--- config.mk ---
export PLATFORM = ihp-sg13g2
export DESIGN_NAME = konami_sequencer_flat
export DESIGN_NICKNAME = d
export VERILOG_FILES = /design/src/rtl/konami_sequencer_if.sv /design/src/rtl/konami_sequencer.sv /design/src/flat_wrapper.sv
export SDC_FILE = /design/constraint.sdc
export NUM_CORES = 1
export LEC_CHECK = 0
export ABC_AREA = 1
export CORE_ASPECT_RATIO = 1.4
export CORE_MARGIN = 20
export CORE_UTILIZATION = 40
export CTS_BUF_LIST = sg13g2_buf_2 sg13g2_buf_4 sg13g2_buf_8
export CTS_CLUSTER_SIZE = 7
export DETAILED_ROUTE_END_ITERATION = 16
export DONT_BUFFER_PORTS = 1
export SLEW_MARGIN = 0
export SYNTH_ARGS = -nofsm -noshare
export SYNTH_HDL_FRONTEND = slang
export SYNTH_SLANG_ARGS = --single-unit
--- constraint.sdc ---
create_clock -name clk -period 3.04 [get_ports clk]
set_input_delay 0.456 -clock clk [delete_from_list [all_inputs] [get_ports clk]]
set_output_delay 0.456 -clock clk [all_outputs]
set_load 0.005 [all_outputs]
--- src/rtl/konami_sequencer_if.sv ---
// Command/status bundle between a Konami-code sequencer and whoever drives it.
// The master issues commands; the slave (the sequencer) drives the d-pad lines and status.
interface konami_sequencer_if;
  logic       start;
  logic       abort;
  logic       corrupt;
  logic [2:0] bad_step;
  logic       up;
  logic       down;
  logic       left;
  logic       right;
  logic       busy;
  logic       done;

  modport master (
    output start, abort, corrupt, bad_step,
    input  up, down, left, right, busy, done
  );

  modport slave (
    input  start, abort, corrupt, bad_step,
    output up, down, left, right, busy, done
  );
endinterface

--- src/rtl/konami_sequencer.sv ---
// Plays UP UP DOWN DOWN LEFT RIGHT LEFT RIGHT as timed press/release pulses on
// four registered d-pad lines, with an optional single-step corruption.
module konami_sequencer #(
  parameter int unsigned PRESS_CYCLES = 4,
  parameter int unsigned GAP_CYCLES   = 4
) (
  input  logic              clk,
  input  logic              reset_,
  konami_sequencer_if.slave bus
);

  typedef enum logic [1:0] {IDLE, PRESS, GAP, DONE} state_t;
  typedef enum logic [1:0] {DIR_UP, DIR_DOWN, DIR_LEFT, DIR_RIGHT} dir_t;

  localparam logic [15:0] PRESS_LOAD = 16'(PRESS_CYCLES - 1);
  localparam logic [15:0] GAP_LOAD   = 16'(GAP_CYCLES - 1);
  localparam logic [2:0]  LAST_STEP  = 3'd7;

  state_t     state;
  logic [2:0] index;
  logic [15:0] timer;
  logic       corrupt_q;
  logic [2:0] bad_step_q;
  logic [3:0] lines;      // {up, down, left, right}
  logic       busy_q;
  logic       done_q;

  function automatic dir_t golden_dir(input logic [2:0] i);
    case (i)
      3'd0, 3'd1: golden_dir = DIR_UP;
      3'd2, 3'd3: golden_dir = DIR_DOWN;
      3'd4, 3'd6: golden_dir = DIR_LEFT;
      default:    golden_dir = DIR_RIGHT;
    endcase
  endfunction

  // The substitute is always a rotation, so a corrupted step is never the golden one.
  function automatic dir_t substitute(input dir_t d);
    case (d)
      DIR_UP:   substitute = DIR_DOWN;
      DIR_DOWN: substitute = DIR_LEFT;
      DIR_LEFT: substitute = DIR_RIGHT;
      default:  substitute = DIR_UP;
    endcase
  endfunction

  function automatic logic [3:0] step_lines(input logic [2:0] i,
                                            input logic       cor,
                                            input logic [2:0] bs);
    dir_t d;
    d = golden_dir(i);
    if (cor && (i == bs)) d = substitute(d);
    case (d)
      DIR_UP:   step_lines = 4'b1000;
      DIR_DOWN: step_lines = 4'b0100;
      DIR_LEFT: step_lines = 4'b0010;
      default:  step_lines = 4'b0001;
    endcase
  endfunction

  // Outputs are computed from the next state at the same edge, so the first
  // press appears the cycle after start is sampled with no extra pipeline stage.
  always_ff @(posedge clk or negedge reset_) begin
    if (!reset_) begin
      state      <= IDLE;
      index      <= '0;
      timer      <= '0;
      corrupt_q  <= 1'b0;
      bad_step_q <= '0;
      lines      <= '0;
      busy_q     <= 1'b0;
      done_q     <= 1'b0;
    end else begin
      // NOTE: every register here uses <= so all updates see pre-edge values;
      // a blocking = would let later statements read the freshly written state.
      case (state)
        IDLE: begin
          done_q <= 1'b0;
          if (bus.start && !bus.abort) begin
            corrupt_q  <= bus.corrupt;
            bad_step_q <= bus.bad_step;
            index      <= '0;
            timer      <= PRESS_LOAD;
            lines      <= step_lines(3'd0, bus.corrupt, bus.bad_step);
            busy_q     <= 1'b1;
            state      <= PRESS;
          end
        end

        PRESS: begin
          if (bus.abort) begin
            state  <= IDLE;
            index  <= '0;
            timer  <= '0;
            lines  <= '0;
            busy_q <= 1'b0;
          end else if (timer == '0) begin
            timer <= GAP_LOAD;
            lines <= '0;
            state <= GAP;
          end else begin
            timer <= timer - 16'd1;
          end
        end

        GAP: begin
          if (bus.abort) begin
            state  <= IDLE;
            index  <= '0;
            timer  <= '0;
            lines  <= '0;
            busy_q <= 1'b0;
          end else if (timer == '0) begin
            if (index == LAST_STEP) begin
              busy_q <= 1'b0;
              done_q <= 1'b1;
              state  <= DONE;
            end else begin
              index <= index + 3'd1;
              timer <= PRESS_LOAD;
              lines <= step_lines(index + 3'd1, corrupt_q, bad_step_q);
              state <= PRESS;
            end
          end else begin
            timer <= timer - 16'd1;
          end
        end

        DONE: begin
          done_q <= 1'b0;
          state  <= IDLE;
        end

        default: begin
          state  <= IDLE;
          lines  <= '0;
          busy_q <= 1'b0;
          done_q <= 1'b0;
        end
      endcase
    end
  end

  assign bus.up    = lines[3];
  assign bus.down  = lines[2];
  assign bus.left  = lines[1];
  assign bus.right = lines[0];
  assign bus.busy  = busy_q;
  assign bus.done  = done_q;

  a_onehot_lines: assert property (@(posedge clk) disable iff (!reset_)
    $onehot0(lines));
  a_lines_only_in_press: assert property (@(posedge clk) disable iff (!reset_)
    (lines != 4'b0000) |-> (state == PRESS));
  a_done_not_busy: assert property (@(posedge clk) disable iff (!reset_)
    !(done_q && busy_q));

endmodule

--- src/flat_wrapper.sv ---
// flat-port wrapper written by rule: the top's interface ports become plain ports
module konami_sequencer_flat 
#(
  parameter int unsigned PRESS_CYCLES = 4,
  parameter int unsigned GAP_CYCLES   = 4
)
  (clk, reset_, bus_start, bus_abort, bus_corrupt, bus_bad_step, bus_up, bus_down, bus_left, bus_right, bus_busy, bus_done);
  konami_sequencer_if bus_i ();
  input  logic clk;
  input  logic reset_;
  input wire logic [$bits(bus_i.start)-1:0] bus_start;
  input wire logic [$bits(bus_i.abort)-1:0] bus_abort;
  input wire logic [$bits(bus_i.corrupt)-1:0] bus_corrupt;
  input wire logic [$bits(bus_i.bad_step)-1:0] bus_bad_step;
  output wire logic [$bits(bus_i.up)-1:0] bus_up;
  output wire logic [$bits(bus_i.down)-1:0] bus_down;
  output wire logic [$bits(bus_i.left)-1:0] bus_left;
  output wire logic [$bits(bus_i.right)-1:0] bus_right;
  output wire logic [$bits(bus_i.busy)-1:0] bus_busy;
  output wire logic [$bits(bus_i.done)-1:0] bus_done;
  assign bus_i.start = bus_start;
  assign bus_i.abort = bus_abort;
  assign bus_i.corrupt = bus_corrupt;
  assign bus_i.bad_step = bus_bad_step;
  assign bus_up = bus_i.up;
  assign bus_down = bus_i.down;
  assign bus_left = bus_i.left;
  assign bus_right = bus_i.right;
  assign bus_busy = bus_i.busy;
  assign bus_done = bus_i.done;
  konami_sequencer #(.PRESS_CYCLES(PRESS_CYCLES), .GAP_CYCLES(GAP_CYCLES)) u_core (.clk(clk), .reset_(reset_), .bus(bus_i));
endmodule
--- ihp-sg13g2_excerpts/config.mk ---
# Excerpt of ihp-sg13g2/config.mk
# A value set with ?= is a default, which the design's own settings replace.
export DONT_USE_CELLS += \
sg13g2_lgcp_1 \
sg13g2_sighold \
sg13g2_slgcp_1 \
sg13g2_dfrbp_2
export IO_PLACER_V ?= Metal2
export IO_PLACER_H ?= Metal3
export CORE_MARGIN ?= 17.5
export PLACE_DENSITY ?= 0.65
export MIN_ROUTING_LAYER    ?= Metal2
export MAX_ROUTING_LAYER    ?= Metal5
--- ihp-sg13g2_excerpts/tech.lef ---
# Excerpt of ihp-sg13g2/lef/sg13g2_tech.lef
LAYER Metal2
  TYPE ROUTING ;
  DIRECTION VERTICAL ;
  PITCH 0.48 ;
  WIDTH 0.20 ;
END Metal2
LAYER Metal3
  TYPE ROUTING ;
  DIRECTION HORIZONTAL ;
  PITCH 0.42 ;
  WIDTH 0.20 ;
END Metal3
LAYER Metal4
  TYPE ROUTING ;
  DIRECTION VERTICAL ;
  PITCH 0.48 ;
  WIDTH 0.20 ;
END Metal4
LAYER Metal5
  TYPE ROUTING ;
  DIRECTION HORIZONTAL ;
  PITCH 0.42 ;
  WIDTH 0.20 ;
END Metal5
# Excerpt of ihp-sg13g2/lef/sg13g2_stdcell.lef
SITE CoreSite
  CLASS CORE ;
  SIZE 0.48 BY 3.78 ;
END CoreSite
--- ihp-sg13g2_excerpts/setRC.tcl ---
# Excerpt of ihp-sg13g2/setRC.tcl
# kohm/um and pF/um, for estimates until the routed wires are extracted.
set_layer_rc -layer Metal2 -resistance 2.53519E-03 -capacitance 1.69121E-04
set_layer_rc -layer Metal3 -resistance 1.54329E-03 -capacitance 1.82832E-04
set_layer_rc -layer Metal4 -resistance 6.31424E-04 -capacitance 1.66454E-04
set_layer_rc -layer Metal5 -resistance 6.84051E-04 -capacitance 8.57431E-05
set_wire_rc -signal -resistance 2.07259E-03 -capacitance 1.73072E-04
set_wire_rc -clock -resistance 2.48603E-03 -capacitance 1.44812E-04
--- ihp-sg13g2_excerpts/cells.lib ---
/* An excerpt, not the whole library; the values are those that the flow read. Cells: for some kinds
   of gate, the type with the most instances after synthesis of the first run. It also covers part
   of the worst setup path after synthesis of the first run. Delay tables are given for some arcs of
   that path, cut to the rows and columns near its slews and loads. Everything else is left out. */
/* ihp-sg13g2/lib/sg13g2_stdcell_typ_1p20V_25C.lib */
library (sg13g2_stdcell_typ_1p20V_25C) {
  delay_model : table_lookup;
  capacitive_load_unit (1,pf);
  leakage_power_unit : "1pW";
  time_unit : "1ns";
  voltage_unit : "1V";
  nom_temperature : 25;
  nom_voltage : 1.2;
  operating_conditions (sg13g2_stdcell_typ_1p20V_25C) {
    process : 1;
    temperature : 25;
    voltage : 1.2;
  }
  lu_table_template (TIMING_DELAY_7x7ds1) {
    variable_1 : input_net_transition;
    variable_2 : total_output_net_capacitance;
  }
  cell (sg13g2_buf_4) {
    area : 14.5152;
    pin (X) {
      direction : "output";
      function : "A";
      max_capacitance : 1.2;
      timing () {
        related_pin : "A";
        timing_sense : positive_unate;
        timing_type : combinational;
        cell_fall (TIMING_DELAY_7x7ds1) {
          index_1 ("0.0186, 0.0966");
          index_2 ("0.001, 0.0936, 0.156");
          values ( \
            "0.0624446, 0.126646, 0.162059", \
            "0.0998451, 0.165055, 0.200625" \
          );
        }
      }
    }
    pin (A) {
      direction : "input";
      capacitance : 0.00370215;
    }
  }
  cell (sg13g2_dfrbpq_1) {
    area : 48.9888;
    cell_leakage_power : 510.516;
    pin (Q) {
      direction : "output";
      function : "IQ";
      max_capacitance : 0.3;
      timing () {
        related_pin : "CLK";
        timing_sense : non_unate;
        timing_type : rising_edge;
        cell_fall (TIMING_DELAY_7x7ds1) {
          index_1 ("0.0186, 0.0966");
          index_2 ("0.001, 0.0234, 0.039");
          values ( \
            "0.154285, 0.209118, 0.243731", \
            "0.191894, 0.246853, 0.281603" \
          );
        }
      }
    }
    pin (CLK) {
      direction : "input";
      capacitance : 0.00276968;
    }
    pin (D) {
      direction : "input";
      capacitance : 0.00141962;
    }
    pin (RESET_B) {
      direction : "input";
      capacitance : 0.00508666;
    }
    ff (IQ,IQN) {
      clear : "RESET_B'";
      clocked_on : "CLK";
      next_state : "D";
    }
  }
  cell (sg13g2_inv_1) {
    area : 5.4432;
    cell_leakage_power : 63.0032;
    pin (Y) {
      direction : "output";
      function : "!(A)";
      max_capacitance : 0.3;
      timing () {
        related_pin : "A";
        timing_sense : negative_unate;
        timing_type : combinational;
        cell_fall (TIMING_DELAY_7x7ds1) {
          index_1 ("0.0186, 0.0966");
          index_2 ("0.001, 0.0234, 0.039");
          values ( \
            "0.0198838, 0.0721482, 0.106608", \
            "0.0396842, 0.11785, 0.155482" \
          );
        }
      }
    }
    pin (A) {
      direction : "input";
      capacitance : 0.00286745;
    }
  }
  cell (sg13g2_nand2_1) {
    area : 7.2576;
    cell_leakage_power : 81.2456;
    pin (Y) {
      direction : "output";
      function : "!(A*B)";
      max_capacitance : 0.3;
    }
    pin (A) {
      direction : "input";
      capacitance : 0.00288593;
    }
    pin (B) {
      direction : "input";
      capacitance : 0.00297812;
    }
  }
  cell (sg13g2_nand4_1) {
    area : 10.8864;
    pin (Y) {
      direction : "output";
      function : "!(A*B*C*D)";
      max_capacitance : 0.3;
      timing () {
        related_pin : "A";
        timing_sense : negative_unate;
        timing_type : combinational;
        cell_fall (TIMING_DELAY_7x7ds1) {
          index_1 ("0.0186, 0.0966, 0.174");
          index_2 ("0.001, 0.0234");
          values ( \
            "0.0571422, 0.23621", \
            "0.0832838, 0.269501", \
            "0.101703, 0.302745" \
          );
        }
      }
    }
    pin (A) {
      direction : "input";
      capacitance : 0.00287103;
    }
    pin (B) {
      direction : "input";
      capacitance : 0.00301034;
    }
    pin (C) {
      direction : "input";
      capacitance : 0.00302907;
    }
    pin (D) {
      direction : "input";
      capacitance : 0.00299934;
    }
  }
  cell (sg13g2_nor2_2) {
    area : 10.8864;
    pin (Y) {
      direction : "output";
      function : "!(A+B)";
      max_capacitance : 0.3;
      timing () {
        related_pin : "A";
        timing_sense : negative_unate;
        timing_type : combinational;
        cell_rise (TIMING_DELAY_7x7ds1) {
          index_1 ("0.0186, 0.0966");
          index_2 ("0.001, 0.0234, 0.039");
          values ( \
            "0.0393946, 0.106203, 0.15156", \
            "0.0627281, 0.136898, 0.183051" \
          );
        }
      }
    }
    pin (A) {
      direction : "input";
      capacitance : 0.00580332;
    }
    pin (B) {
      direction : "input";
      capacitance : 0.00560432;
    }
  }
}
### Word-level counts from Yosys, hierarchy flattened

Index checks and enable logic that the tools add are counted.

| operators by class | value |
|---|---|
| add/subtract/negate cells | 2 |
| $mul | 0 |
| div/mod/pow operators | 0 |
| $lt $le $gt $ge | 0 |
| eq/ne operators | 26 |
| shifts and indexed selects | 0 |
| muxes and demuxes | 53 |
| bitwise gates (word level) | 0 |
| reductions and logical operators | 24 |

Operators with widths:

| kind | number |
|---|---|
| $mux W16 | 6 |
| $pmux W16 S3 | 1 |
| $pmux W4 S3 | 3 |
| $mux W2 | 17 |
| $mux W4 | 6 |
| $logic_not A16 Y1 | 1 |
| $sub A16 B1 Y16 const B | 1 |
| $mux W3 | 5 |
| $reduce_and A5 Y1 | 3 |
| $pmux W2 S3 | 2 |
| $eq A2 B2 Y1 const B | 5 |
| $eq A3 B3 Y1 const B | 3 |
| $mux W1 | 9 |
| $ne A3 B2 Y1 const B | 3 |
| $pmux W3 S3 | 1 |
| $eq A2 B1 Y1 const B | 4 |
| $logic_not A2 Y1 | 4 |
| $pmux W2 S4 | 1 |
| $reduce_or A2 Y1 | 4 |
| $eq A3 B2 Y1 const B | 2 |
| $logic_not A3 Y1 | 2 |
| $ne A2 B1 Y1 const B | 3 |
| $reduce_and A3 Y1 | 2 |
| $ne A2 B2 Y1 const B | 2 |
| 13 further kinds | 15 |

| storage, ports and cells | value |
|---|---|
| flip-flop bits (word level) | 31 |
| bits in latches | 0 |
| bits in writable memories | 0 |
| memory bits (read-only) | 0 |
| input bits | 8 |
| output and inout port bits | 6 |
| memories | 0 |

### Depth between registers and ports, before layout

Gate-level depths: netlist of the first run.

| depth | value |
|---|---|
| depth after elaboration | 21 |
| depth in mapped cells | 12 |
| gate-level depth less buffers | 12 |

### Least setup slack after synthesis of the first run

No wires, ideal clock.

| timing path | value |
|---|---|
| path type | flip-flop to flip-flop |
| start point | register u_core.timer[0] |
| end point | register u_core.timer[7] |
| library setup time | 0.123 ns |
| arrival | 1.490 ns |
| data required time | 2.917 ns |
| slack | 1.428 ns |
| cell stages (with the launch flop) | 12 |
| buffers on the path | 1 |
| clock period less this slack | 1.612 ns |
| cell sequence | dfrbpq_1 > nor2_2 > nand4_1 > nor3_2 > nand4_1 > nor3_2 > nand4_1 > nand2_1 > inv_1 > buf_4 > o21ai_1 > o21ai_1 |

| between the ends | value |
|---|---|
| longest elaborated chain between the ends | 4 |
| elaborated cells on any way between the ends | 9 |
| those cells by class | add/sub: 1; eq/ne: 1; mux: 5; reduce/logical: 2 |

Ends and longest elaborated chain:

| what | RTL line | source |
|---|---|---|
| start: declaration | konami_sequencer.sv:21 | `logic [15:0] timer;` |
| start signal: assignment | konami_sequencer.sv:102 | `timer <= timer - 16'd1;` |
| start signal: assignment | konami_sequencer.sv:125 | `timer <= timer - 16'd1;` |
| $sub A16 B1 Y16 / $logic_not A16 Y1 (equally long branches) | n/a |  |
| $mux W16, on equally long branches | konami_sequencer.sv:113, konami_sequencer.sv:97 |  |
| $mux W16, on equally long branches | konami_sequencer.sv:107, konami_sequencer.sv:91 |  |
| $pmux W16 S3 | konami_sequencer.sv:76 | `case (state)` |

Several ways; a longest one is shown, not always the timed one.
A chain may end at the register's enable or synchronous reset.

### Worst setup path after layout of the first run

| timing path | value |
|---|---|
| start point | register u_core.timer[0] |
| end point | register u_core.timer[14] |

Same word-level chain as after synthesis.

### Cells and area after synthesis of the first run, for the excerpt's cell types

Instances and area:

| library cell | number | area of all instances (um^2) |
|---|---|---|
| nand2_1 | 35 | 254.0 |
| inv_1 | 35 | 190.5 |
| dfrbpq_1 | 31 | 1518.7 |
| nand4_1 | 6 | 65.3 |
| buf_4 | 2 | 29.0 |
| nor2_2 | 1 | 10.9 |
| other types (17) | 104 | 1005.1 |
| all cells | 214 | 3073.5 |

### Cell delays on the worst setup path before layout of the first run

No wires, ideal clock.

| launch | value |
|---|---|
| path type | flip-flop to flip-flop |
| clock arrival at the launching flip-flop | 0.0000 ns |

Arc by arc:

| library cell | arc | transitions | slew at the input (ns) | load capacitance (pF) | cell delay (ns) | output arrival (ns) |
|---|---|---|---|---|---|---|
| dfrbpq_1 | CLK to Q | rise to fall | 0.0000 | 0.0142 | 0.1777 | 0.1777 |
| nor2_2 | A to Y | fall to rise | 0.0525 | 0.0139 | 0.0899 | 0.2676 |
| nand4_1 | A to Y | rise to fall | 0.0790 | 0.0110 | 0.1596 | 0.4273 |
| nor3_2 | C to Y | fall to rise | 0.1600 | 0.0094 | 0.1226 | 0.5499 |
| nand4_1 | A to Y | rise to fall | 0.1140 | 0.0165 | 0.2183 | 0.7682 |
| nor3_2 | C to Y | fall to rise | 0.2181 | 0.0145 | 0.1602 | 0.9284 |
| nand4_1 | A to Y | rise to fall | 0.1510 | 0.0114 | 0.1871 | 1.1154 |
| nand2_1 | A to Y | fall to rise | 0.1730 | 0.0145 | 0.1195 | 1.2349 |
| inv_1 | A to Y | rise to fall | 0.0954 | 0.0098 | 0.0699 | 1.3048 |
| buf_4 | A to X | fall to fall | 0.0499 | 0.0295 | 0.0974 | 1.4022 |
| o21ai_1 | B1 to Y | fall to rise | 0.0380 | 0.0033 | 0.0406 | 1.4428 |
| o21ai_1 | B1 to Y | rise to fall | 0.0717 | 0.0014 | 0.0468 | 1.4895 |

| at the end point | value |
|---|---|
| arrival | 1.4895 ns |
| data required time | 2.9174 ns |
| slack | 1.4279 ns |

==> results of run 1 <==
-- worst max-delay path: stages, from the launching register on --
cell	delay [ps]
dfrbpq_1	200
nor2_2	100
nand4_1	190
nor3_2	140
nand4_1	250
nor3_2	180
nand4_1	210
nand2_1	160
inv_1	130
buf_1	160
o21ai_1	60
o21ai_1	60
-- synthesized netlist by cell type --
library cell,number,area (µm²)
a22oi_1,2,21.7
nor3_1,3,27.2
o21ai_1,29,263
and2_1,2,18.1
nand2_1,35,254
buf_4,2,29.0
nand2_2,1,10.9
nor2b_1,1,9.07
nor3_2,2,32.7
nor2_1,25,181
a21oi_1,12,109
nand2b_1,5,45.4
xnor2_1,7,102
a21oi_2,1,14.5
buf_1,1,7.26
xor2_1,3,43.5
inv_1,35,191
nand3_1,6,54.4
dfrbpq_1,31,1520
nor2_2,1,10.9
nand4_1,6,65.3
nor4_1,1,10.9
mux2_1,3,54.4
-- flip-flops by register name, indices dropped and copies added (netlist names) --
signal / cells
u_core.timer: 16
u_core.lines: 4
u_core.bad_step_q: 3
u_core.index: 3
u_core.state: 2
u_core.bus.busy: 1
u_core.bus.done: 1
u_core.corrupt_q: 1
-- layer usage --
layer | share of wire (%) | vias to the layer above | global-route usage, %
Metal1 | - | 741 | -
Metal5 | 0 | - | 0
Metal3 | 40 | 15 | 6.55
Metal2 | 59 | 567 | 11.9
Metal4 | 0.82 | 0 | 0
-- metrics by stage --
stage / setup WS, ps / hold slack (ps) / total power (W)
finish: 1050 / 288 / 0.00147
global route: 784 / 312 / 0.00158
CTS: 1050 / 295 / 0.00148
detailed placement: 1070 / 284 / 0.00127
global placement: 1140 / 280 / 0.00127
floorplan: 1430 / 262 / 0.00118
-- worst paths after layout --
check / end / slack, ps / startpoint
min in group asynchronous: u_core.corrupt_q$_DFFE_PN0P_ / 330 / reset_
max: u_core.timer[14]$_DFFE_PN0P_ / 1050 / u_core.timer[0]$_DFFE_PN0P_
max reg2reg: u_core.timer[14]$_DFFE_PN0P_ / 1050 / u_core.timer[0]$_DFFE_PN0P_
min reg2reg: u_core.timer[15]$_DFFE_PN0P_ / 290 / u_core.timer[15]$_DFFE_PN0P_
max in group asynchronous: u_core.bus.done$_DFFE_PN0P_ / 2670 / reset_
min: u_core.timer[15]$_DFFE_PN0P_ / 290 / u_core.timer[15]$_DFFE_PN0P_
-- kinds of logic after synthesis --
logic type | after synthesis
XOR/XNOR | 10
multiplexers | 3
buffers and inverters | 38
AND/OR/NAND/NOR | 88
flip-flops | 31
AO/OA/AOI/OAI | 44
-- power by group through the flow --
stage                     Sequential (W)  Clock [W]  Combinational, W
after floorplan                 0.000795          0          0.000389
after global placement          0.000811          0          0.000460
after detailed placement        0.000815          0          0.000459
after CTS                       0.000807   0.000208          0.000463
after global routing            0.000818   0.000227          0.000531
final                           0.000805   0.000199          0.000461
-- cell type report --
cell class,count,share of cell area (%)
clock buffer,9,4.10
clock inverter,1,0.171
inverter,35,5.98
multi-input combinational,145,41.7
sequential,31,47.6
timing repair buffer,2,0.455
==> impl_metrics.json, run 1 <==
{
  "firstDrtPassIters": 4,
  "critPathKind": "flop to flop",
  "layout_commonest_cell": "inv_1",
  "antenna_found_initial": 0,
  "wl_metal2_um": 2660,
  "ios": 14,
  "worst_slew_pin_slew_ps": 292,
  "wl_per_cell_um": 20.3,
  "min_path_cells": 2,
  "synth_xor_area_share_pct": 4.72,
  "synthesis.nets": 222,
  "rsz0062_at_grt": "no",
  "syn_inst": 214,
  "power_density_nw_per_um2": 460,
  "synth_comb_area_leader": "simple AND/OR/NAND/NOR gates",
  "slew_headroom_pct": 88.4,
  "syn_to_final_growth_pct": 3.72,
  "final_util_pct": 43.9,
  "first_global_vias": 1277,
  "layout_common_cells": "inv_1 (36), nand2_1 (35), dfrbpq_1 (31)",
  "fp.dieW_um": 114,
  "hold_path.class": "flop to flop",
  "multi_input_area_um2": 1330,
  "crit_required_ps": 3130,
  "critPathArrivalTime_ps": 2090,
  "hold_buffers": 0,
  "metal3_length_um": 1820,
  "switching_share_pct": 30.6,
  "yosysUniqueCellTypes": 23,
  "clk_pin_slew_worst_paths_ps": 40,
  "netSwitchingPower_w": 0.000448,
  "track_usage_pct": 4.46,
  "numCtsBuffers": 9,
  "peakVddDrop_uv": 5610,
  "fin_worst_skew_ps": 3.87,
  "synth_compound_area_share_pct": 13.3,
  "synth_warnings": 1,
  "place.gp.congestion": 0.504,
  "drcViolationCount": 0,
  "post_dp_cell_area_um2": 3050,
  "p_int_w": 0.00102,
  "vias_per_cell": 5.93,
  "grt_max_degree": 32,
  "fin_area_um2": 3190,
  "nNetsFinal": 232,
  "p_comb_share_pct": 31.5,
  "core_area_um2": 7260,
  "seqCellArea_um2": 1520,
  "synth_mux_area_share_pct": 1.77,
  "cts_tree": "done",
  "fin_setup_tns_ps": 0,
  "initial_utilization_pct": 42.3,
  "n_antenna_cell": 0,
  "run_status": "complete, no violations",
  "seq_power_share_pct": 54.9,
  "cp-end-kind": "flop",
  "r2r_cells": 11,
  "yosys.area_share.simple_pct": 23.4,
  "cts.sinks": 31,
  "port_buffers": 0,
  "ys_ff_latch": 31,
  "cts_root_buf": "buf_4",
  "synth_area_um2": 3070,
  "p_leak_nw": 264,
  "vias": 1323,
  "critPathLaunchType": "flop",
  "critPathMaxFanout": 7,
  "grt_first_pass_wirelength_um": 7740,
  "n_tap_cell": 0,
  "fill_cells": 452,
  "maxCapViolCount": 0,
  "wl_metal4_um": 37,
  "drive_above_1_share_pct": 6.28,
  "post-route-min-period_ps": 1990,
  "finalSetupViolCount": 0,
  "clkLatencyLatePin_ps": 220,
  "drt-initial-drc-count": 95,
  "ant_nets": 0,
  "die_h_um": 144,
  "std_cell_rows": 26,
  "final_cells": 223,
  "dieArea_um2": 16400,
  "hpwl_um": 3490,
  "seq_area_frac_synth_pct": 49.4,
  "htree_levels": 3,
  "clk_path_buf_depth": 2,
  "postCtsSetupRepairBufs": 0,
  "drv_fanout": 0,
  "p_clk_share_pct": 13.6,
  "fmax_mhz": 502,
  "cts-resized-gates": 0,
  "slew_viol_final": 0,
  "syn_area_per_cell_um2": 14.4,
  "final_hold_viol_count": 0,
  "dp.cells": 213,
  "grt_overflow": 0,
  "drt-total-wl_um": 4520,
  "fin_crit_sh_pct": 65.5
}
No activity file was read; power rests on OpenSTA's default activity.
==> run 2: changes to the inputs <==
==> constraint.sdc (replaced) <==
create_clock -name clk -period 2 [get_ports clk]
set_input_delay 0.3 -clock clk [delete_from_list [all_inputs] [get_ports clk]]
set_output_delay 0.3 -clock clk [all_outputs]
set_load 0.005 [all_outputs]
==> run 2 against run 1 <==
  * Flip-flop and latch count stayed put
  * Core utilization up 0.52 points
  * Total power up 54%
  * Sequential power rose by 52%
  * Hold slack worse by 110 ps
  * Critical path depth did not move
  * Global-route usage barely moved
  * Register-to-register slack worse by 880 ps
  * Clock-buffer cell count did not move
  * Via count increased by 4.2%
  * Non-clock buffer count increased by 5
  * Critical endpoint is now u_core.timer[10]$_DFFE_PN0P_
==> impl_metrics.json, run 2 (synthesis results as in run 1) <==
{
  "run_status": "complete, no violations",
  "grt_max_degree": 32,
  "max_stage_delay_ps": 220,
  "multi_input_area_um2": 1330,
  "slew_headroom_pct": 87.9,
  "dieArea_um2": 16400,
  "critPathLaunchType": "flop",
  "fmax_mhz": 547,
  "cp-end-kind": "flop",
  "initial_utilization_pct": 42.3,
  "drive_above_1_share_pct": 6.58,
  "maxCapViolCount": 0,
  "drt-total-wl_um": 4630,
  "fin_crit_sh_pct": 91.4,
  "firstDrtPassIters": 4,
  "cts-resized-gates": 0,
  "largest_reg_flops": 16,
  "clk_path_buf_depth": 2,
  "antenna_found_initial": 0,
  "crit_chain": "nor2_2 > nand4_1 > nor3_2 > nand4_1 > nor3_2 > nand4_1 > nand2_1 > inv_1 > buf_2 > nand2_1 > o21ai_1",
  "crit_required_ps": 2100,
  "wl_per_cell_um": 20.3,
  "fin_hold_ws_ps": 178,
  "post-route-min-period_ps": 1830,
  "r2r_cells": 11,
  "cts.sinks": 31,
  "port_buffers": 0,
  "first_global_vias": 1330,
  "regMostFlops": "u_core.timer",
  "wl_metal4_um": 132,
  "drcViolationCount": 0,
  "cts_root_buf": "buf_4",
  "die_h_um": 144,
  "fill_cells": 458,
  "startpoint": "u_core.timer[0]$_DFFE_PN0P_",
  "std_cell_rows": 26,
  "peakVddDrop_uv": 3990,
  "track_usage_pct": 4.47,
  "fin_setup_tns_ps": 0,
  "finalSetupViolCount": 0,
  "place.gp.congestion": 0.501,
  "p_leak_nw": 262,
  "postCtsSetupRepairBufs": 0,
  "hold_path.class": "input pin to asynchronous set/reset pin",
  "power_density_nw_per_um2": 699,
  "fin_worst_skew_ps": 3.90,
  "r2r_slack_ps": 170,
  "seqCellArea_um2": 1520,
  "grt_overflow": 0,
  "top_regs": "u_core.timer (16), u_core.lines (4)",
  "htree_levels": 3,
  "critPathArrivalTime_ps": 1930,
  "hpwl_um": 3580,
  "clkLatencyLatePin_ps": 220,
  "ios": 14,
  "cts_tree": "done",
  "metal3_length_um": 1910,
  "n_antenna_cell": 0,
  "layout_commonest_cell": "inv_1",
  "nNetsFinal": 237,
  "fp.dieW_um": 114,
  "drv_fanout": 0,
  "setup.worst_path.end": "u_core.timer[10]$_DFFE_PN0P_",
  "ant_nets": 0,
  "critPathKind": "flop to flop",
  "hold_buffers": 0,
  "numCtsBuffers": 9,
  "layout_common_cells": "inv_1 (36), nand2_1 (35), dfrbpq_1 (31)",
  "final_hold_viol_count": 0,
  "grt_first_pass_wirelength_um": 7750,
  "cpMostUsedCell": "nand4_1",
  "critPathMaxFanout": 8,
  "drt-initial-drc-count": 77,
  "vias": 1379,
  "rr_endpoint": "u_core.timer[10]$_DFFE_PN0P_",
  "core_area_um2": 7260,
  "slew_viol_final": 0,
  "vias_per_cell": 6.05,
  "worst_slew_pin_slew_ps": 303,
  "wl_metal2_um": 2580,
  "clk_pin_slew_worst_paths_ps": 40,
  "r2r-start": "u_core.timer[0]$_DFFE_PN0P_",
  "critical_path.slowest_cell": "nand4_1",
  "syn_to_final_growth_pct": 4.96,
  "final_util_pct": 44.4,
  "n_tap_cell": 0
}
## run 2: area by class of cell
class,instances,area share [%]
sequential,31,47.1
multi-input combinational,145,41.2
inverter,35,5.91
clock buffer,9,4.05
timing repair buffer,7,1.63
clock inverter,1,0.169
## run 2: how the worst min path moves through the flow
stage,slack [ps],from,end
after floorplan,260,u_core.timer[15]$_DFFE_PN0P_,u_core.timer[15]$_DFFE_PN0P_
after global placement,280,u_core.corrupt_q$_DFFE_PN0P_,u_core.corrupt_q$_DFFE_PN0P_
after detailed placement,290,u_core.timer[15]$_DFFE_PN0P_,u_core.timer[15]$_DFFE_PN0P_
after CTS,170,reset_,u_core.bad_step_q[1]$_DFFE_PN0P_
after global routing,160,reset_,u_core.corrupt_q$_DFFE_PN0P_
final,180,reset_,u_core.bad_step_q[1]$_DFFE_PN0P_
## run 2: power breakdown
group | total (W) | internal [W] | switching, W
clock | 0.000307 | 0.000165 | 0.000141
sequential | 0.00122 | 0.00113 | 0.0000908
combinational | 0.000727 | 0.000267 | 0.000460
## run 2: layer usage
layer | GRT usage (%) | part of all wire [%] | vias to the layer above
Metal1 | - | - | 749
Metal2 | 12.1 | 56 | 605
Metal3 | 6.48 | 41 | 25
Metal4 | 0 | 2.9 | 0
Metal5 | 0 | 0 | -
## run 2: stage by stage
stage          setup slack [ps]  area (µm²)  cells  power [W]
6_report                    172        3230    228    0.00226
4_1_cts                     169        3210    226    0.00226
2_1_floorplan               388        3070    214    0.00180
3_3_place_gp                265        3080    216    0.00194
3_5_place_dp                193        3080    216    0.00195
5_1_grt                   -6.60        3230    228    0.00242
## run 2: worst max-delay path: cells and delay by family (launching register included)
family / cells / cell delay [ps]
AND/OR/NAND/NOR: 8 / 1190
flip-flops: 1 / 200
buffers and inverters: 2 / 250
AO/OA/AOI/OAI: 1 / 60
==> run 3: changes to the inputs <==
--- a/config.mk
+++ b/config.mk
@@ -13,6 +13,7 @@
 export CTS_CLUSTER_SIZE = 7
 export DETAILED_ROUTE_END_ITERATION = 16
 export DONT_BUFFER_PORTS = 1
+export SETUP_SLACK_MARGIN = 0.2
 export SLEW_MARGIN = 0
 export SYNTH_ARGS = -nofsm -noshare
 export SYNTH_HDL_FRONTEND = slang
==> run 3 against run 2 <==
  * Core utilization rose by 1.9 points
  * Routed wire length rose by 4.9%
  * Sequential share of layout area fell by 1.8 points
  * Sequential power barely moved
  * Clock skew barely moved
  * Clock-buffer cell count did not move
  * Flip-flop and latch count did not move
  * Die area did not move
  * Critical path type unchanged
  * Critical endpoint is now u_core.timer[3]$_DFFE_PN0P_
  * Largest power group unchanged
  * Highest routed layer unchanged
==> impl_metrics.json, run 3 (synthesis results as in run 1) <==
{
  "run_status": "complete, no violations",
  "slew_viol_final": 0,
  "p_leak_nw": 256,
  "metal3_length_um": 1950,
  "critPathKind": "flop to flop",
  "fp.dieW_um": 114,
  "critPathMaxFanout": 7,
  "cp-end-kind": "flop",
  "top_layer_used": "Metal4",
  "layout_common_cells": "inv_1 (35), nand2_1 (33), o21ai_1 (29), dfrbpq_1 (29), nor2_1 (25)",
  "crit_required_ps": 2090,
  "drive_above_1_share_pct": 9.47,
  "first_global_vias": 1332,
  "fin_ws_ps": 252,
  "clk_path_buf_depth": 2,
  "die_h_um": 144,
  "track_usage_pct": 4.49,
  "hold_buffers": 0,
  "r2r-start": "u_core.timer[1]$_DFFE_PN0P_",
  "nNetsFinal": 252,
  "wl_metal2_um": 2790,
  "fin_hold_ws_ps": 178,
  "r2r_cells": 10,
  "drt-initial-drc-count": 85,
  "cts_root_buf": "buf_4",
  "ant_nets": 0,
  "drcViolationCount": 0,
  "initial_utilization_pct": 42.3,
  "htree_levels": 3,
  "rr_endpoint": "u_core.timer[3]$_DFFE_PN0P_",
  "finalSetupViolCount": 0,
  "regMostFlops": "u_core.timer",
  "hpwl_um": 3580,
  "cts.sinks": 31,
  "slew_headroom_pct": 87.9,
  "worst_slew_pin_slew_ps": 304,
  "dp.cells": 216,
  "drv_fanout": 0,
  "dieArea_um2": 16400,
  "antenna_found_initial": 0,
  "vias_per_cell": 5.94,
  "final_cells": 243,
  "fin_crit_sh_pct": 87.4,
  "r2r_slack_ps": 250,
  "fin_setup_tns_ps": 0,
  "top_regs": "u_core.timer (16), u_core.lines (4)",
  "critPathLaunchType": "flop",
  "fin_worst_skew_ps": 3.86,
  "peakVddDrop_uv": 4800,
  "critPathArrivalTime_ps": 1840,
  "wl_per_cell_um": 20.0,
  "clk_pin_slew_worst_paths_ps": 40,
  "place.gp.congestion": 0.501,
  "wl_metal4_um": 110,
  "cts_tree": "done",
  "grt_first_pass_wirelength_um": 7790,
  "grt_overflow": 0,
  "clkLatencyLatePin_ps": 220,
  "largest_reg_flops": 16,
  "port_buffers": 0,
  "n_antenna_cell": 0,
  "syn_to_final_growth_pct": 9.45,
  "fill_cells": 451,
  "core_area_um2": 7260,
  "grt_max_degree": 32,
  "maxCapViolCount": 0,
  "n_tap_cell": 0,
  "rsz0062_at_grt": "yes",
  "fmax_mhz": 572,
  "vias": 1444,
  "power_density_nw_per_um2": 701,
  "drt-total-wl_um": 4850,
  "hold_path.class": "input pin to asynchronous set/reset pin",
  "ios": 14,
  "post-route-min-period_ps": 1750,
  "dpl_worst_slack_ps": 193,
  "final_hold_viol_count": 0,
  "std_cell_rows": 26,
  "layout_commonest_cell": "inv_1",
  "numCtsBuffers": 9,
  "firstDrtPassIters": 4
}
-- run 3: changes by cell type in the layout (fill, tap and decap cells not counted), sizes merged --
cell  previous run  this run
buf             16        31
-- run 3: area by class of cell --
cell class / count / area [µm²] / share of cell area (%)
sequential: 31 / 1520 / 45.3
multi-input combinational: 145 / 1340 / 39.9
inverter: 35 / 192 / 5.72
timing repair buffer: 22 / 171 / 5.07
clock buffer: 9 / 131 / 3.88
clock inverter: 1 / 5.44 / 0.162
-- run 3: per-stage QoR --
step                total power (W)  util [%]  area [µm²]
finish                      0.00236      46.3        3360
detailed placement          0.00195      42.3        3080
global placement            0.00194      42.3        3080
CTS                         0.00227      44.5        3230
global route                0.00252      46.3        3360
floorplan                   0.00180         -        3070
-- run 3: worst max path at each step --
stage / endpoint / startpoint / cells after the start / slack, ps
3_3_place_gp: u_core.bus.busy$_DFFE_PN0P_ / u_core.timer[0]$_DFFE_PN0P_ / 12 / 260
2_1_floorplan: u_core.timer[7]$_DFFE_PN0P_ / u_core.timer[0]$_DFFE_PN0P_ / 11 / 390
5_1_grt: u_core.bus.busy$_DFFE_PN0P_ / u_core.timer[1]$_DFFE_PN0P_ / 12 / 80
4_1_cts: u_core.timer[10]$_DFFE_PN0P_ / u_core.timer[0]$_DFFE_PN0P_ / 11 / 230
6_report: u_core.timer[3]$_DFFE_PN0P_ / u_core.timer[1]$_DFFE_PN0P_ / 10 / 250
3_5_place_dp: u_core.timer[5]$_DFFE_PN0P_ / u_core.timer[0]$_DFFE_PN0P_ / 11 / 190
-- run 3: layer usage --
layer	vias up	global-route usage [%]
Metal5	-	0
Metal4	0	0
Metal3	24	6.48
Metal2	643	12.2
Metal1	777	-
-- run 3: worst max-delay path, stage by stage (launching register included) --
cell and delay, ps:
dfrbpq_2 190, nor2_2 90, nand4_1 150, nor3_2 150, nand4_1 190, nor3_2 160
nand4_1 220, inv_1 110, a21oi_2 120, buf_2 140, o21ai_1 90
-- run 3: power breakdown --
group | switching [W] | internal (W)
clock | 0.000141 | 0.000165
sequential | 0.0000880 | 0.00114
combinational | 0.000499 | 0.000328
-- run 3: repair_timing --
| item | in CTS | in global routing |
|---|---|---|
| setup buffers | 3 | 14 |
| resized for setup | 0 | 9 |
| endpoints found under the setup margin | 8 | 23 |
| pin swaps | 1 | 9 |
